$ cat config.mk
export PLATFORM = asap7
export DESIGN_NAME = mod_counter
export DESIGN_NICKNAME = d
export VERILOG_FILES = /design/src/rtl/mod_counter_pkg.sv /design/src/rtl/mod_counter_next.sv /design/src/rtl/mod_counter.sv
export SDC_FILE = /design/constraint.sdc
export NUM_CORES = 1
export LEC_CHECK = 0
export BUFFER_PORTS_ARGS = -buffer_cell BUFx2_ASAP7_75t_R
export CAP_MARGIN = 20
export CORE_MARGIN = 1.5
export CORE_UTILIZATION = 50
export CORNER = TC
export CTS_BUF_LIST = BUFx4_ASAP7_75t_R
export CTS_CLUSTER_DIAMETER = 20
export CTS_CLUSTER_SIZE = 24
export DETAILED_ROUTE_END_ITERATION = 10
export HOLD_SLACK_MARGIN = 15.0
export PLACE_DENSITY = 0.79
export SLEW_MARGIN = 20
export SYNTH_ARGS = -nofsm -noshare
export SYNTH_HDL_FRONTEND = slang
export SYNTH_SLANG_ARGS = --single-unit
export TNS_END_PERCENT = 20
$ cat constraint.sdc
# times in ps, capacitances in fF
create_clock -name clk -period 223 [get_ports clk]
set_input_delay 22.3 -clock clk [delete_from_list [all_inputs] [get_ports clk]]
set_output_delay 22.3 -clock clk [all_outputs]
set_load 5 [all_outputs]
$ cat src/rtl/mod_counter_pkg.sv
// Shared types and defaults for the modulo up/down counter.
// Build option: define MOD_COUNTER_SAT_EN to honour the sat input;
// otherwise the counter always wraps.
package mod_counter_pkg;

    // Counting direction as carried on the 'up' input.
    typedef enum logic {
        DIR_DOWN = 1'b0,
        DIR_UP   = 1'b1
    } dir_e;

    // Behaviour at the ends of the 0..limit range.
    typedef enum logic {
        MODE_WRAP = 1'b0,
        MODE_SAT  = 1'b1
    } mode_e;

    // Default counter, data and limit width.
    localparam int DEFAULT_WIDTH = 5;

endpackage : mod_counter_pkg

$ cat src/rtl/mod_counter_next.sv
// Combinational next-value / terminal-event unit for mod_counter.
// Given the current count, the inclusive limit, the direction and the
// end-of-range mode, it produces the value one enabled step would
// reach and whether that step is a terminal event.
module mod_counter_next
    import mod_counter_pkg::*;
#(
    parameter int WIDTH = DEFAULT_WIDTH
) (
    input  logic [WIDTH-1:0] count,
    input  logic [WIDTH-1:0] limit,
    input  logic             up,
    input  logic             sat,
    output logic [WIDTH-1:0] next,
    output logic             term_evt
);

    dir_e  dir;
    mode_e mode;

    assign dir  = dir_e'(up);
    assign mode = mode_e'(sat);

    // Step rules. Counting up, anything at or beyond the limit (the limit
    // may have shrunk under us) is a terminal event. Counting down, any
    // non-zero count simply decrements, which also walks an out-of-range
    // count back towards the legal range; only zero is terminal.
    always_comb begin
        next     = count;
        term_evt = 1'b0;
        if (dir == DIR_UP) begin
            if (count < limit) begin
                next = count + WIDTH'(1);
            end else begin
                term_evt = 1'b1;
                next     = (mode == MODE_SAT) ? limit : '0;
            end
        end else begin
            if (count != '0) begin
                next = count - WIDTH'(1);
            end else begin
                term_evt = 1'b1;
                next     = (mode == MODE_SAT) ? '0 : limit;
            end
        end
    end

endmodule : mod_counter_next

$ cat src/rtl/mod_counter.sv
// Modulo up/down counter with programmable inclusive limit, optional
// saturation, a one-cycle terminal-event pulse (wrap) and a sticky
// overflow flag (ovf).
// Build option: MOD_COUNTER_SAT_EN -- when defined the sat input selects
// saturate vs wrap; when undefined sat is ignored and the counter wraps.
module mod_counter
    import mod_counter_pkg::*;
#(
    parameter int WIDTH = DEFAULT_WIDTH
) (
    input  logic             clk,
    input  logic             rst_,
    input  logic [WIDTH-1:0] data,
    input  logic             load,
    input  logic             enable,
    input  logic             up,
    input  logic [WIDTH-1:0] limit,
    input  logic             sat,
    input  logic             clr_ovf,
    output logic [WIDTH-1:0] count,
    output logic             at_term,
    output logic             wrap,
    output logic             ovf
);

    logic [WIDTH-1:0] count_q;
    logic [WIDTH-1:0] count_d;
    logic [WIDTH-1:0] step_next;
    logic [WIDTH-1:0] load_val;
    logic             wrap_q;
    logic             wrap_d;
    logic             ovf_q;
    logic             ovf_d;
    logic             step_evt;
    logic             sat_eff;

`ifdef MOD_COUNTER_SAT_EN
    assign sat_eff = sat;
`else
    logic sat_unused;
    assign sat_unused = sat;
    assign sat_eff    = 1'b0;
`endif

    mod_counter_next #(
        .WIDTH (WIDTH)
    ) u_next (
        .count    (count_q),
        .limit    (limit),
        .up       (up),
        .sat      (sat_eff),
        .next     (step_next),
        .term_evt (step_evt)
    );

    // A load above the limit is clamped so the count always starts legal.
    assign load_val = (data <= limit) ? data : limit;

    // Priority load > enable > hold; wrap only reports a step's terminal
    // event, and a fresh event beats a simultaneous ovf clear.
    always_comb begin
        count_d = count_q;
        wrap_d  = 1'b0;
        if (load) begin
            count_d = load_val;
        end else if (enable) begin
            count_d = step_next;
            wrap_d  = step_evt;
        end
        ovf_d = wrap_d | (ovf_q & ~clr_ovf);
    end

    // State registers, cleared asynchronously by the active-low reset.
    always_ff @(posedge clk or negedge rst_) begin
        if (!rst_) begin
            count_q <= '0;
            wrap_q  <= 1'b0;
            ovf_q   <= 1'b0;
        end else begin
            count_q <= count_d;
            wrap_q  <= wrap_d;
            ovf_q   <= ovf_d;
        end
    end

    assign count   = count_q;
    assign wrap    = wrap_q;
    assign ovf     = ovf_q;
    assign at_term = up ? (count_q == limit) : (count_q == '0);

endmodule : mod_counter

$ cat asap7_excerpts/config.mk
# Some lines of asap7/config.mk
# A value set with ?= is a default, which the design's own settings replace.
export DONT_USE_CELLS          = *x1p*_ASAP7* *xp*_ASAP7*
export DONT_USE_CELLS          += SDF* ICG*
export IO_PLACER_H             ?= M4
export IO_PLACER_V             ?= M5
export MIN_ROUTING_LAYER       ?= M2
export MIN_CLK_ROUTING_LAYER   ?= M4
export MAX_ROUTING_LAYER       ?= M7
$ cat asap7_excerpts/tech.lef
# Some lines of asap7/lef/asap7_tech_1x_201209.lef
LAYER M2
  TYPE ROUTING ;
  DIRECTION HORIZONTAL ;
  WIDTH 0.018 ;
  PITCH 0.045 0.036 ;
END M2
LAYER M3
  TYPE ROUTING ;
  DIRECTION VERTICAL ;
  PITCH 0.036 ;
  WIDTH 0.018 ;
END M3
LAYER M4
  TYPE ROUTING ;
  DIRECTION HORIZONTAL ;
  PITCH 0.048 ;
  WIDTH 0.024 ;
END M4
LAYER M5
  TYPE ROUTING ;
  DIRECTION VERTICAL ;
  PITCH 0.048 ;
  WIDTH 0.024 ;
END M5
LAYER M6
  TYPE ROUTING ;
  DIRECTION HORIZONTAL ;
  PITCH 0.064 ;
  WIDTH 0.032 ;
END M6
LAYER M7
  TYPE ROUTING ;
  DIRECTION VERTICAL ;
  PITCH 0.064 ;
  WIDTH 0.032 ;
  TYPE ROUTING ;
  DIRECTION VERTICAL ;
END M7
# Some lines of asap7/lef/asap7sc7p5t_28_R_1x_220121a.lef
SITE asap7sc7p5t
  CLASS CORE ;
  SIZE 0.054 BY 0.270 ;
END asap7sc7p5t
$ cat asap7_excerpts/setRC.tcl
# Some lines of asap7/setRC.tcl
# Resistance in kohm and capacitance in fF, per um of wire. Final timing uses extracted values instead.
set_layer_rc -layer M2 -resistance 4.62311E-02 -capacitance 1.84542E-01
set_layer_rc -layer M3 -resistance 3.63251E-02 -capacitance 1.53955E-01
set_layer_rc -layer M4 -resistance 2.03083E-02 -capacitance 1.89434E-01
set_layer_rc -layer M5 -resistance 1.93005E-02 -capacitance 1.71593E-01
set_layer_rc -layer M6 -resistance 1.18619E-02 -capacitance 1.76146E-01
set_layer_rc -layer M7 -resistance 1.25311E-02 -capacitance 1.47030E-01
set_wire_rc -signal -resistance 3.23151E-02 -capacitance 1.73323E-01
set_wire_rc -clock -resistance 5.13971E-02 -capacitance 1.44549E-01
$ cat asap7_excerpts/cells.lib
/* Parts of the Liberty data used for synthesis and timing (excerpt, values as in the source).
   Cells: for some kinds of gate, the type with the most total area after synthesis of run 1. It
   also covers part of the worst setup path after layout of run 1. Delay tables are given for some
   arcs of that path. Where several tables fit an arc's edges, the slowest sets its delay; tables
   that set no delay on this path are left out. Further tables are examples, with their first few
   index points only. Units and nominal conditions, the same in each file, are given once. Other
   cells, attributes and tables are omitted. */
/* asap7/lib/NLDM/asap7sc7p5t_AO_RVT_TT_nldm_211120.lib.gz */
library (asap7sc7p5t_AO_RVT_TT_nldm_211120) {
  delay_model : table_lookup;
  capacitive_load_unit (1,ff);
  leakage_power_unit : "1pW";
  time_unit : "1ps";
  voltage_unit : "1V";
  nom_temperature : 25;
  nom_voltage : 0.7;
  operating_conditions (PVT_0P7V_25C) {
    process : 1;
    temperature : 25;
    voltage : 0.7;
  }
  lu_table_template (delay_template_7x7_x1) {
    variable_1 : input_net_transition;
    variable_2 : total_output_net_capacitance;
  }
  power_lut_template (power_template_7x7_x1) {
    variable_1 : input_transition_time;
    variable_2 : total_output_net_capacitance;
  }
  cell (AO21x1_ASAP7_75t_R) {
    area : 0.08748;
    leakage_power () {
      value : 121.333;
    }
    pin (Y) {
      direction : output;
      function : "(A1 * A2) + (B)";
      max_capacitance : 46.08;
      timing () {
        related_pin : "A1";
        timing_sense : positive_unate;
        timing_type : combinational;
        cell_rise (delay_template_7x7_x1) {
          index_1 ("5, 10, 20, 40, 80, 160, 320");
          index_2 ("0.72, 1.44, 2.88, 5.76, 11.52, 23.04, 46.08");
          values ( \
            "16.8285, 20.1315, 26.1334, 37.6339, 60.389, 105.778, 196.485", \
            "17.9467, 21.2481, 27.2445, 38.7606, 61.5235, 106.916, 197.625", \
            "20.0007, 23.3056, 29.3142, 40.8346, 63.5969, 109.003, 199.711", \
            "23.2077, 26.5691, 32.6803, 44.2963, 67.0603, 112.454, 203.159", \
            "27.6701, 31.1322, 37.3384, 48.9916, 71.9463, 117.421, 208.067", \
            "33.8529, 37.4959, 43.7867, 55.4541, 78.312, 123.786, 214.718", \
            "41.1991, 45.2158, 51.8244, 63.7068, 86.6787, 131.555, 222.424" \
          );
        }
      }
      internal_power () {
        related_pin : "B";
        when : "(!A1 * !A2)";
        rise_power (power_template_7x7_x1) {
          index_1 ("5, 10");
          index_2 ("0.72, 1.44");
          values ( \
            "0.101072, 0.105126", \
            "0.096912, 0.100737" \
          );
        }
      }
    }
    pin (A1) {
      direction : input;
      capacitance : 0.556025;
    }
    pin (A2) {
      direction : input;
      capacitance : 0.57002;
    }
    pin (B) {
      direction : input;
      capacitance : 0.570737;
    }
  }
}
/* asap7/lib/NLDM/asap7sc7p5t_INVBUF_RVT_TT_nldm_220122.lib.gz */
library (asap7sc7p5t_INVBUF_RVT_TT_nldm_211120) {
  lu_table_template (delay_template_7x7_x1) {
    variable_1 : input_net_transition;
    variable_2 : total_output_net_capacitance;
  }
  cell (BUFx3_ASAP7_75t_R) {
    area : 0.08748;
    pin (Y) {
      direction : output;
      function : "A";
      max_capacitance : 92.16;
      timing () {
        related_pin : "A";
        timing_sense : positive_unate;
        timing_type : combinational;
        cell_rise (delay_template_7x7_x1) {
          index_1 ("5, 10, 20, 40, 80, 160, 320");
          index_2 ("1.44, 2.88, 5.76, 11.52, 23.04, 46.08, 92.16");
          values ( \
            "15.3359, 17.743, 21.9643, 29.8402, 45.2127, 75.7325, 136.685", \
            "17.108, 19.5031, 23.7218, 31.6066, 46.9681, 77.5072, 138.462", \
            "20.3993, 22.7706, 26.961, 34.7612, 50.1283, 80.6707, 141.619", \
            "25.6271, 28.069, 32.3295, 40.228, 55.5787, 85.9752, 146.954", \
            "32.6833, 35.2581, 39.5581, 47.4627, 62.842, 93.3083, 154.336", \
            "41.9449, 44.8229, 49.3642, 57.2867, 72.6131, 103.187, 164.469", \
            "53.6869, 56.99, 62.0785, 70.2437, 85.4655, 115.86, 176.886" \
          );
        }
      }
    }
    pin (A) {
      direction : input;
      capacitance : 0.62959;
    }
  }
  cell (INVx1_ASAP7_75t_R) {
    area : 0.04374;
    leakage_power () {
      value : 51.1588;
    }
    pin (Y) {
      direction : output;
      function : "!A";
      max_capacitance : 46.08;
    }
    pin (A) {
      direction : input;
      capacitance : 0.619928;
    }
  }
}
/* asap7/lib/NLDM/asap7sc7p5t_OA_RVT_TT_nldm_211120.lib.gz */
library (asap7sc7p5t_OA_RVT_TT_nldm_211120) {
  cell (OA211x2_ASAP7_75t_R) {
    area : 0.11664;
    leakage_power () {
      value : 158.446;
    }
    pin (Y) {
      direction : output;
      function : "(A1 * B * C) + (A2 * B * C)";
      max_capacitance : 92.16;
    }
    pin (A1) {
      direction : input;
      capacitance : 0.488092;
    }
    pin (A2) {
      direction : input;
      capacitance : 0.516908;
    }
    pin (B) {
      direction : input;
      capacitance : 0.393812;
    }
    pin (C) {
      direction : input;
      capacitance : 0.404454;
    }
  }
}
/* asap7/lib/NLDM/asap7sc7p5t_SEQ_RVT_TT_nldm_220123.lib */
library (asap7sc7p5t_SEQ_RVT_TT_nldm_220123) {
  power_lut_template (passive_power_template_7x1) {
    variable_1 : input_transition_time;
  }
  cell (DFFASRHQNx1_ASAP7_75t_R) {
    area : 0.37908;
    leakage_power () {
      value : 288.555;
    }
    pin (QN) {
      direction : output;
      function : "IQN";
      max_capacitance : 46.08;
    }
    pin (CLK) {
      direction : input;
      capacitance : 0.462899;
      internal_power () {
        when : "(!D * !RESETN * !SETN * !QN)";
        rise_power (passive_power_template_7x1) {
          index_1 ("5, 10, 20");
          values ( \
            "0.267014, 0.264108, 0.259228" \
          );
        }
      }
    }
    pin (D) {
      direction : input;
      capacitance : 0.561679;
    }
    pin (RESETN) {
      direction : input;
      capacitance : 0.73979;
    }
    pin (SETN) {
      direction : input;
      capacitance : 1.07945;
    }
    ff (IQN,IQNN) {
      clear : "!SETN";
      clocked_on : "CLK";
      next_state : "!D";
      preset : "!RESETN";
    }
  }
}
/* asap7/lib/NLDM/asap7sc7p5t_SIMPLE_RVT_TT_nldm_211120.lib.gz */
library (asap7sc7p5t_SIMPLE_RVT_TT_nldm_211120) {
  lu_table_template (delay_template_7x7_x1) {
    variable_1 : input_net_transition;
    variable_2 : total_output_net_capacitance;
  }
  cell (XOR2x2_ASAP7_75t_R) {
    area : 0.16038;
    leakage_power () {
      value : 239.295;
    }
    pin (Y) {
      direction : output;
      function : "(A * !B) + (!A * B)";
      max_capacitance : 92.16;
      timing () {
        related_pin : "A";
        timing_sense : negative_unate;
        timing_type : combinational;
        when : "B";
        cell_rise (delay_template_7x7_x1) {
          index_1 ("5, 10, 20, 40, 80, 160, 320");
          index_2 ("1.44, 2.88, 5.76, 11.52, 23.04, 46.08, 92.16");
          values ( \
            "32.1664, 35.9781, 42.4961, 54.3811, 77.389, 123.055, 214.219", \
            "33.7981, 37.603, 44.1245, 56.008, 79.0165, 124.686, 215.851", \
            "37.0541, 40.8184, 47.3287, 59.2474, 82.2672, 127.932, 219.091", \
            "42.2355, 46.0374, 52.5525, 64.4496, 87.4534, 133.127, 224.293", \
            "49.7168, 53.4988, 60.0022, 71.8853, 94.9062, 140.581, 231.742", \
            "60.4818, 64.2792, 70.7983, 82.6947, 105.759, 151.316, 242.581", \
            "75.8531, 79.6903, 86.2592, 98.2232, 121.258, 166.924, 257.978" \
          );
        }
      }
    }
    pin (A) {
      direction : input;
      capacitance : 0.920837;
    }
    pin (B) {
      direction : input;
      capacitance : 0.972031;
    }
  }
}
======== Use of the excerpt's cells after synthesis of run 1 ========
cells by type
  cell                           count  total area (µm²)
  DFFASRHQNx1                    7      2.654
  AO21x1                         12     1.050
  INVx1                          17     0.744
  XOR2x2                         4      0.642
  OA211x2                        5      0.583
  BUFx3                          3      0.262
  types not in the excerpt (27)  63     6.867
  total                          111    12.801

======== Worst setup path after layout of run 1, arc by arc ========
Extracted parasitics: loads include the wires, and delays are computed at the effective capacitance, not at the whole load.
launch
  path type ............................... reg-to-output
  launch clock arrival .................... 45.5 ps
arcs
  cell         timing arc  edge in and out  wire delay to the input (ps)  input slew (ps)  output load (fF)  arc delay (ps)  output arrival (ps)
  DFFASRHQNx1  CLK->QN     rise->fall       0.0                           12.7             3.97              74.7            120.3
  BUFx3        A->Y        fall->fall       0.6                           47.0             1.89              30.4            151.3
  XOR2x2       A->Y        fall->rise       0.2                           10.5             1.11              33.1            184.5
  AND4x1       B->Y        rise->rise       0.2                           11.3             0.81              29.8            214.5
  AO21x1       A1->Y       rise->rise       0.1                           15.2             0.86              19.6            234.2
  BUFx3        A->Y        rise->rise       0.1                           12.1             5.18              23.2            257.5
end of the path
  arrival ................................. 258.1 ps
  required time ........................... 200.7 ps
  slack ................................... -57.4 ps

==> impl_metrics.tcl, run 1 <==
set metrics [dict create \
    status "finished, violations left" \
    violations "setup timing" \
    io_buffer_count 23 \
    grt_pass1_wl_microns 533 \
    first_global_vias 1179 \
    gp_congestion 0.543 \
    synth_top_area_frac 0.207 \
    drt_iter0_drc 57 \
    end_kind "output pin" \
    cts_buffer_depth 2 \
    htreeDepth 1 \
    yosysUniqueCellTypes 33 \
    r2r_slack_ps -49 \
    layout_common_cells "25 x BUFx2, 16 x INVx1, 16 x BUFx3, 12 x AO21x1" \
    ys_warn_count 1 \
    drc 0 \
    rr_startpoint "count[0]$_DFFE_PN0P_" \
    netlist_instances 111 \
    routedWlPerCell_microns 1.64 \
    holdCritStartpoint "clr_ovf" \
    synth_seq_cells 7 \
    crit_type "flop to output pin" \
    dieArea_sq_um 64.9 \
    fin_util 0.721 \
    area_growth_pct 37.5 \
    final_common_cell "BUFx2" \
    drt-vias-per-instance 6.31 \
    r2r_cells 8 \
    finClkSkew_ps 1.25 \
    fillCellCount 129 \
    vias 1231 \
    start_util 0.524 \
    hold_violations 0 \
    slew-limit-headroom 0.843 \
    hpwl_microns 267 \
    stdcell_count 195 \
    synth_area_leaders "DFFASRHQNx1 21%, AO21x1 8.2%, INVx1 5.8%" \
    dr.pass1.iters 2 \
    post-place-cells 185 \
    cts-buffers-inserted 3 \
    synth_flop_cell "DFFASRHQNx1" \
    p_leak_nw 14.0 \
    hold_class "primary input to flop" \
    fmax_mhz 3570 \
    slew_violations 0 \
    synth_top_cell_by_area "DFFASRHQNx1" \
    start_kind "flop" \
    cts-root-buf "BUFx4" \
    crit_start "count[0]$_DFFE_PN0P_" \
    synth_async_sr_flop_share 1.00 \
    place_area_sq_um 16.5 \
    clk_pin_slew_ps 13 \
    grt_start_max_net_pins 11 \
    dp_worst_setup_slack_ps -32.7 \
    fin_nets 177 \
    ioPinCount 25 \
    stdcell_area_sq_um 17.6 \
    rsz0062_at_grt "true" \
    crit_fanout 5 \
    multi_input_area_sq_um 8.53 \
    antenna_cells 0 \
    antenna_left 0 \
    required_ps 201 \
    worst_skew_pair.late_latency_ps 46 \
    drv_cap 0 \
    grt_usage 0.0620 \
    cts_tree "built" \
    coreArea_sq_um 24.4 \
    rows 18 \
    seq_area_sq_um 2.65 \
    holdPathStages 4 \
    die_w_microns 8.06 \
    p_total_mw 0.236 \
    holdPathEnd "ovf$_DFF_PN0_" \
    arrival_ps 258 \
    drive_above_1_share 0.535 \
    die_y_microns 8.06 \
    rr_endpoint "count[4]$_DFFE_PN0P_" \
    grt-ovfl-total 0 \
    setup_viol 9 \
    clock-sinks 7 \
    period_minus_slack_ps 280 \
    worst_pin_slew_ps 50.4 \
    netlist_area_sq_um 12.8 \
    seq_area_frac_synth 0.207 \
    synth.avg_cell_area_sq_um 0.115 \
    ir_worst_vdd_uv 6120 \
    finalWirelength_microns 320 \
    finalCritPeriodShare 1.26 \
    fin_ws_ps -57.4 \
    power_density_nw_per_um2 13400 \
]
-- metrics by stage --
step           TNS (ps)  hold slack, ps
2_1_floorplan      -147            1.14
3_3_place_gp       -158            21.0
3_5_place_dp       -176            21.4
4_1_cts            -311            19.2
5_1_grt            -369            19.2
6_report           -339            19.3
-- synth_stat cells (4+ instances only) --
master	count
AND3x1	5
OA21x2	5
XOR2x2	4
OA211x2	5
NAND2x1	5
NOR2x1	6
AO21x1	12
AO32x1	4
DFFASRHQNx1	7
INVx1	17
AND2x2	4
-- layout make-up --
type | instances | share of cell area
multi-input combinational | 78 | 0.485
clock buffer | 4 | 0.0232
tie | 7 | 0.0174
sequential | 7 | 0.151
tap | 36 | 0.0597
inverter | 18 | 0.0481
timing repair buffer | 45 | 0.216
-- worst max-delay path, stage by stage, from the launching register on --
cell         delay, ps
DFFASRHQNx1         75
BUFx3               30
XOR2x2              33
AND4x1              30
AO21x1              20
BUFx3               23
-- how the worst max path moves through the flow --
stage | cells past startpoint | endpoint | slack (ps)
2_1_floorplan | 7 | count[4]$_DFFE_PN0P_ | -31
3_3_place_gp | 6 | count[4]$_DFFE_PN0P_ | -30
3_5_place_dp | 6 | count[4]$_DFFE_PN0P_ | -33
4_1_cts | 5 | at_term | -55
5_1_grt | 5 | at_term | -61
6_report | 5 | at_term | -57
-- cells by family after synthesis --
logic type	synth area share
buf+inv	0.123
xor+xnor	0.0752
other cells	0.00342
fa+ha+maj	0.0103
compound gates	0.338
simple gates	0.243
flops	0.207
-- routing by layer --
| metal | vias to the layer above | global-route usage | wire [microns] |
|---|---|---|---|
| M4 | 23 | 0.0136 | 36 |
| M2 | 621 | 0.125 | 104 |
| M5 | 0 | 0.0258 | 17 |
| M3 | 108 | 0.135 | 162 |
| M6 | 0 | 0 | 0 |
| M1 | 479 | - | - |
| M7 | - | 0 | 0 |
-- report_power, final --
part	internal, mW	switching, mW
Combinational	0.0807	0.0682
Sequential	0.0356	0.00620
Clock	0.0318	0.0137
Total	0.148	0.0881
-- flip-flops by register name, indices dropped and copies added, names as in the netlist --
| signal | flops |
|---|---|
| count | 5 |
| ovf | 1 |
| wrap | 1 |
-- what timing repair did --
action / in CTS / in global routing
setup endpoints to repair: 9 / 10
hold buffers: 5 / 0
gates cloned: 0 / 0
hold endpoints to repair: 9 / 0
resized for setup: 6 / 3
pin swaps: 5 / 1
setup buffers: 1 / 0
Power figures use the tool's default switching activity.
==> run 2, diff against run 1 <==
Settings changed: ABC_AREA set to 1, CORE_UTILIZATION 50 to 51.
==> run 2 against run 1 <==
  * The run still ends with setup timing unresolved
  * Via count rose by 8.9%
  * Fmax rose by 6.4%
  * Critical path depth rose by 1
  * Final cell count rose by 20%
  * Sequential cell count did not move
  * Register-to-register slack improved by 19 ps
==> impl_metrics.tcl, run 2 <==
set metrics [dict create \
    seq_power_share 0.146 \
    grt_pass1_wl_microns 602 \
    post-place-cells 215 \
    area_growth_pct 39.3 \
    setup_tns_ps -254 \
    drt_iter0_drc 18 \
    grt_start_max_net_pins 8 \
    ir_worst_vdd_uv 6790 \
    internal-power_mw 0.158 \
    cts-buffers-inserted 3 \
    largest_register_ffs 5 \
    end_kind "output pin" \
    clk_pin_slew_ps 14 \
    synth_top_cell_by_area "DFFASRHQNx1" \
    cts-root-buf "BUFx4" \
    synth_area_leaders "DFFASRHQNx1 17%, OAI21x1 14%, AOI21x1 8.3%" \
    grtUsagem4 0.0141 \
    m3_usage 0.149 \
    netlist_instances 136 \
    hold_violations 0 \
    crit_fanout 5 \
    start_util 0.550 \
    power_density_nw_per_um2 13200 \
    synth_top_area_frac 0.173 \
    fin_nets 214 \
    rr_endpoint "count[2]$_DFFE_PN0P_" \
    grt-ovfl-total 0 \
    start_kind "flop" \
    r2r_cells 9 \
    cts_buffer_depth 2 \
    required_ps 201 \
    netlist_area_sq_um 15.4 \
    dp_worst_setup_slack_ps -24.5 \
    dieArea_sq_um 72.1 \
    coreArea_sq_um 28.0 \
    swShare 0.439 \
    final_common_cell "BUFx2" \
    hold_class "primary input to asynchronous set/reset pin" \
    fillCellCount 165 \
    htreeDepth 1 \
    rsz0062_at_grt "true" \
    status "finished, violations left" \
    finClkSkew_ps 1.71 \
    rows 19 \
    synth.avg_cell_area_sq_um 0.113 \
    io_buffer_count 23 \
    combPwrFrac 0.685 \
    fmax_mhz 3790 \
    seq_area_frac_synth 0.173 \
    grt_usage 0.0677 \
    synth_flop_cell "DFFASRHQNx1" \
    fin_ws_ps -40.5 \
    ioPinCount 25 \
    synth_async_sr_flop_share 1.00 \
    routedWlPerCell_microns 1.56 \
    p_leak_nw 16.7 \
    drive_above_1_share 0.459 \
    antenna_left 0 \
    top_usage_layer "M3" \
    seq_area_sq_um 2.65 \
    worst_pin_slew_ps 53.3 \
    gp_congestion 0.479 \
    antenna_cells 0 \
    die_y_microns 8.49 \
    drt-vias-per-instance 5.73 \
    cts_tree "built" \
    layout_common_cells "25 x BUFx2, 24 x BUFx3, 19 x OAI21x1, 18 x INVx1, 13 x NOR2x1" \
    r2r_slack_ps -31 \
    ys_warn_count 1 \
    clkPwrFrac 0.170 \
    clock-sinks 7 \
    finalCritPeriodShare 1.18 \
    period_minus_slack_ps 264 \
    stdcell_count 234 \
    worst_skew_pair.late_latency_ps 47 \
    vias 1341 \
    rr_startpoint "count[1]$_DFFE_PN0P_" \
    grt_util_m2 0.131 \
    die_w_microns 8.49 \
    yosysUniqueCellTypes 28 \
    hpwl_microns 293 \
    finalWirelength_microns 365 \
    first_global_vias 1360 \
    synth_commonest_cells "21 x INVx1, 19 x OAI21x1, 14 x NOR2x1, 12 x NAND2x1, 11 x AOI21x1" \
    slew-limit-headroom 0.833 \
    drv_cap 0 \
    dr.pass1.iters 2 \
    switchingPower_mw 0.124 \
    setup_viol 9 \
    yosysMostFrequentCell "INVx1" \
    arrival_ps 241 \
    slew_violations 0 \
    synth_seq_cells 7 \
    drc 0 \
    crit_type "flop to output pin" \
    violations "setup timing" \
    multi_input_area_sq_um 10.6 \
]
==> run 2: cell count changes in the layout (fill, tap and decap cells not counted), sizes merged, moves of 10 or more <==
cell / delta
OAI21: +18
NAND2: +12
AOI21: +11
AO21: -10
BUF: +11
==> run 2: how the worst max path moves through the flow <==
stage / startpoint / endpoint / slack, ps / cells past startpoint
final: count[0]$_DFFE_PN0P_ / at_term / -41 / 6
after global routing: count[0]$_DFFE_PN0P_ / at_term / -47 / 6
after CTS: count[4]$_DFFE_PN0P_ / at_term / -39 / 5
after detailed placement: count[2]$_DFFE_PN0P_ / ovf$_DFF_PN0_ / -25 / 8
after global placement: count[1]$_DFFE_PN0P_ / ovf$_DFF_PN0_ / -19 / 8
after floorplan: count[2]$_DFFE_PN0P_ / count[2]$_DFFE_PN0P_ / -15 / 7
==> run 2: power by group through the flow <==
stage	Sequential, mW	Clock [mW]	Combinational, mW
floorplan	0.0419	0	0.126
global placement	0.0437	0	0.161
detailed placement	0.0442	0	0.163
CTS	0.0411	0.0484	0.184
global route	0.0415	0.0498	0.201
finish	0.0411	0.0479	0.193
==> run 2: final cells by class <==
type,instances,share of cell area
Clock buffer,4,0.0190
Inverter,27,0.0660
Multi-Input combinational cell,95,0.495
Sequential cell,7,0.124
Tap cell,38,0.0517
Tie cell,7,0.0143
Timing Repair Buffer,56,0.231
==> run 2: repair_timing <==
item | in CTS | in global routing
pin swaps | 9 | 6
resized for setup | 11 | 6
hold endpoints to repair | 8 | 0
setup endpoints to repair | 11 | 10
hold buffers | 5 | 0
setup buffers | 7 | 3
==> run 2: worst max-delay path, stage by stage, from the launching register on <==
cell and delay [ps]:
DFFASRHQNx1 61, BUFx6f 25, NAND2x2 12, NAND2x1 12, OR4x1 43, OAI21x1 15
BUFx3 25
==> run 2: through the flow <==
| stage | hold WS [ps] | total power, mW | instance area (sq um) | util |
|---|---|---|---|---|
| 2_1_floorplan | 1.14 | 0.168 | 15.6 | - |
| 3_3_place_gp | 22.5 | 0.204 | 19.3 | 0.690 |
| 3_5_place_dp | 22.9 | 0.207 | 19.3 | 0.690 |
| 4_1_cts | 18.8 | 0.273 | 21.0 | 0.750 |
| 5_1_grt | 19.5 | 0.293 | 21.4 | 0.766 |
| 6_report | 18.5 | 0.282 | 21.4 | 0.766 |
==> run 2: logic make-up after synthesis <==
family	Yosys count	synth area share
AND/OR/NAND/NOR	50	0.333
other	1	0.00284
adder cells (fa/ha/maj)	2	0.0171
XOR/XNOR	4	0.0427
buffers and inverters	33	0.139
flip-flops	7	0.173
AO/OA/AOI/OAI	39	0.293
==> run 2: metal layers <==
| layer | routed length (microns) | up-vias | share of wire |
|---|---|---|---|
| M1 | - | 540 | - |
| M3 | 197 | 73 | 0.54 |
| M6 | 0 | 0 | 0 |
| M4 | 30 | 17 | 0.082 |
| M7 | 0 | - | 0 |
| M2 | 116 | 711 | 0.32 |
| M5 | 21 | 0 | 0.058 |
==> run 3, diff against run 2 <==
Settings changed: REMOVE_ABC_BUFFERS set to 1.
==> run 3 against run 2 <==
  * The flow still finishes with violations (setup timing)
  * Register-to-register slack better by 2 ps
  * Critical path depth unchanged
  * Wire length up 0.55%
  * Global-route usage about the same
  * Utilization down 2.0 points
  * Non-clock buffer count down 5
  * Clock power down 12%
  * Clock skew up 0.29 ps
  * Fmax down 2.6%
  * Final cell count down 2.1%
  * Largest power group unchanged
==> impl_metrics.tcl, run 3 (synthesis gave the netlist of run 2 again) <==
set metrics [dict create \
    critPathSlowestCell "DFFASRHQNx1" \
    slew_violations 0 \
    rsz0062_at_grt "true" \
    dr_wl_m3_microns 190 \
    area_growth_pct 35.7 \
    required_ps 201 \
    clk_pin_slew_ps 15 \
    hold_violations 0 \
    drt_iter0_drc 22 \
    arrival_ps 248 \
    dieArea_sq_um 72.1 \
    slew-limit-headroom 0.834 \
    finalWirelength_microns 367 \
    grt_start_max_net_pins 8 \
    slowest_delay_ps 66 \
    combPwrFrac 0.682 \
    io_buffer_count 23 \
    largest_register_ffs 5 \
    switchingPower_mw 0.123 \
    clkPwrFrac 0.159 \
    crit_start "count[1]$_DFFE_PN0P_" \
    setup_viol 8 \
    drc 0 \
    drive_above_1_share 0.450 \
    first_global_vias 1326 \
    violations "setup timing" \
    crit_type "flop to output pin" \
    cts_buffer_depth 2 \
    crit_fanout 3 \
    routedWlPerCell_microns 1.60 \
    p_leak_nw 16.0 \
    htreeDepth 1 \
    r2r_cells 9 \
    status "finished, violations left" \
    dr.pass1.iters 2 \
    grt_usage 0.0678 \
    ir_worst_vdd_uv 6990 \
    swShare 0.463 \
    drt-vias-per-instance 5.83 \
    r2r_slack_ps -29 \
    rows 19 \
    hold_class "primary input to asynchronous set/reset pin" \
    die_w_microns 8.49 \
    wl_m2_microns 122 \
    path_cells "BUFx3, NAND2x1, NAND2x1, OR4x1, OAI21x1, BUFx3" \
    fin_ws_ps -47.7 \
    start_kind "flop" \
    fin_nets 209 \
    fmax_mhz 3690 \
    rr_startpoint "count[0]$_DFFE_PN0P_" \
    seq_power_share 0.160 \
    internal-power_mw 0.142 \
    grt_pass1_wl_microns 601 \
    rr_endpoint "count[2]$_DFFE_PN0P_" \
    gp_congestion 0.498 \
    drv_cap 0 \
    vias 1334 \
    die_y_microns 8.49 \
    hpwl_microns 303 \
    cts-root-buf "BUFx4" \
    clock-sinks 7 \
    layout_common_cells "24 x BUFx2, 22 x BUFx3, 19 x OAI21x1, 18 x INVx1, 13 x NOR2x1" \
    final_common_cell "BUFx2" \
    power_density_nw_per_um2 12700 \
    antenna_left 0 \
    start_util 0.550 \
    dp_worst_setup_slack_ps -29.9 \
    end_kind "output pin" \
    antenna_cells 0 \
    routed.top_layer "M5" \
    ioPinCount 25 \
    p_total_mw 0.265 \
    worst_pin_slew_ps 53.0 \
    worst_skew_pair.late_latency_ps 47 \
    finClkSkew_ps 2.00 \
    period_minus_slack_ps 271 \
    finalCritPeriodShare 1.21 \
    cts_tree "built" \
    cts-buffers-inserted 3 \
    m4_wirelength_microns 29 \
    grt-ovfl-total 0 \
    coreArea_sq_um 28.0 \
]
[run 3: worst max-delay path by stage]
stage / depth (start not counted) / end / slack [ps]
final: 6 / at_term / -48
after global placement: 9 / ovf$_DFF_PN0_ / -25
after detailed placement: 9 / ovf$_DFF_PN0_ / -30
after CTS: 6 / at_term / -45
after floorplan: 4 / ovf$_DFF_PN0_ / -33
after global routing: 6 / at_term / -53
[run 3: through the flow]
step | setup TNS (ps) | area (sq um) | util | hold WS, ps | std cells
CTS | -202 | 20.7 | 0.739 | 17.4 | 229
detailed placement | -163 | 19.3 | 0.689 | 22.7 | 214
finish | -219 | 20.9 | 0.746 | 17.3 | 229
global route | -274 | 20.9 | 0.746 | 18.4 | 229
global placement | -131 | 19.3 | 0.689 | 21.7 | 214
floorplan | -220 | 14.8 | - | 1.14 | 136
[run 3: cell type report]
class / instances / area, sq um
fillers: 146 / 7.10
multi-input cells: 95 / 10.7
clock inverters: 1 / 0.0583
inverters: 27 / 1.39
tie cells: 7 / 0.306
repair buffers: 51 / 4.40
flip-flops and latches: 7 / 2.65
clock buffers: 3 / 0.306
well taps: 38 / 1.11
[run 3: metal layers]
metal,vias to the layer above,track usage
M2,712,0.134
M6,0,0
M4,16,0.0112
M5,0,0.0388
M1,530,-
M7,-,0
M3,76,0.145
[run 3: power by group through the flow]
stage | Sequential (mW) | Combinational (mW) | Clock (mW)
2_1_floorplan | 0.0489 | 0.107 | 0
3_3_place_gp | 0.0438 | 0.159 | 0
5_1_grt | 0.0428 | 0.188 | 0.0438
6_report | 0.0423 | 0.181 | 0.0421
3_5_place_dp | 0.0440 | 0.162 | 0
4_1_cts | 0.0424 | 0.176 | 0.0419
[run 3: worst max-delay path, delay by kind of cell (launching register included)]
family | cells | cell delay (ps)
buf+inv | 2 | 55
simple gates | 3 | 66
flops | 1 | 66
compound gates | 1 | 14
[run 3: repair_timing]
action | CTS | global route
pin swaps | 8 | 1
endpoints found under the hold margin | 8 | 0
resized for setup | 6 | 7
hold buffers | 5 | 0
setup buffers | 6 | 0
endpoints found under the setup margin | 9 | 11
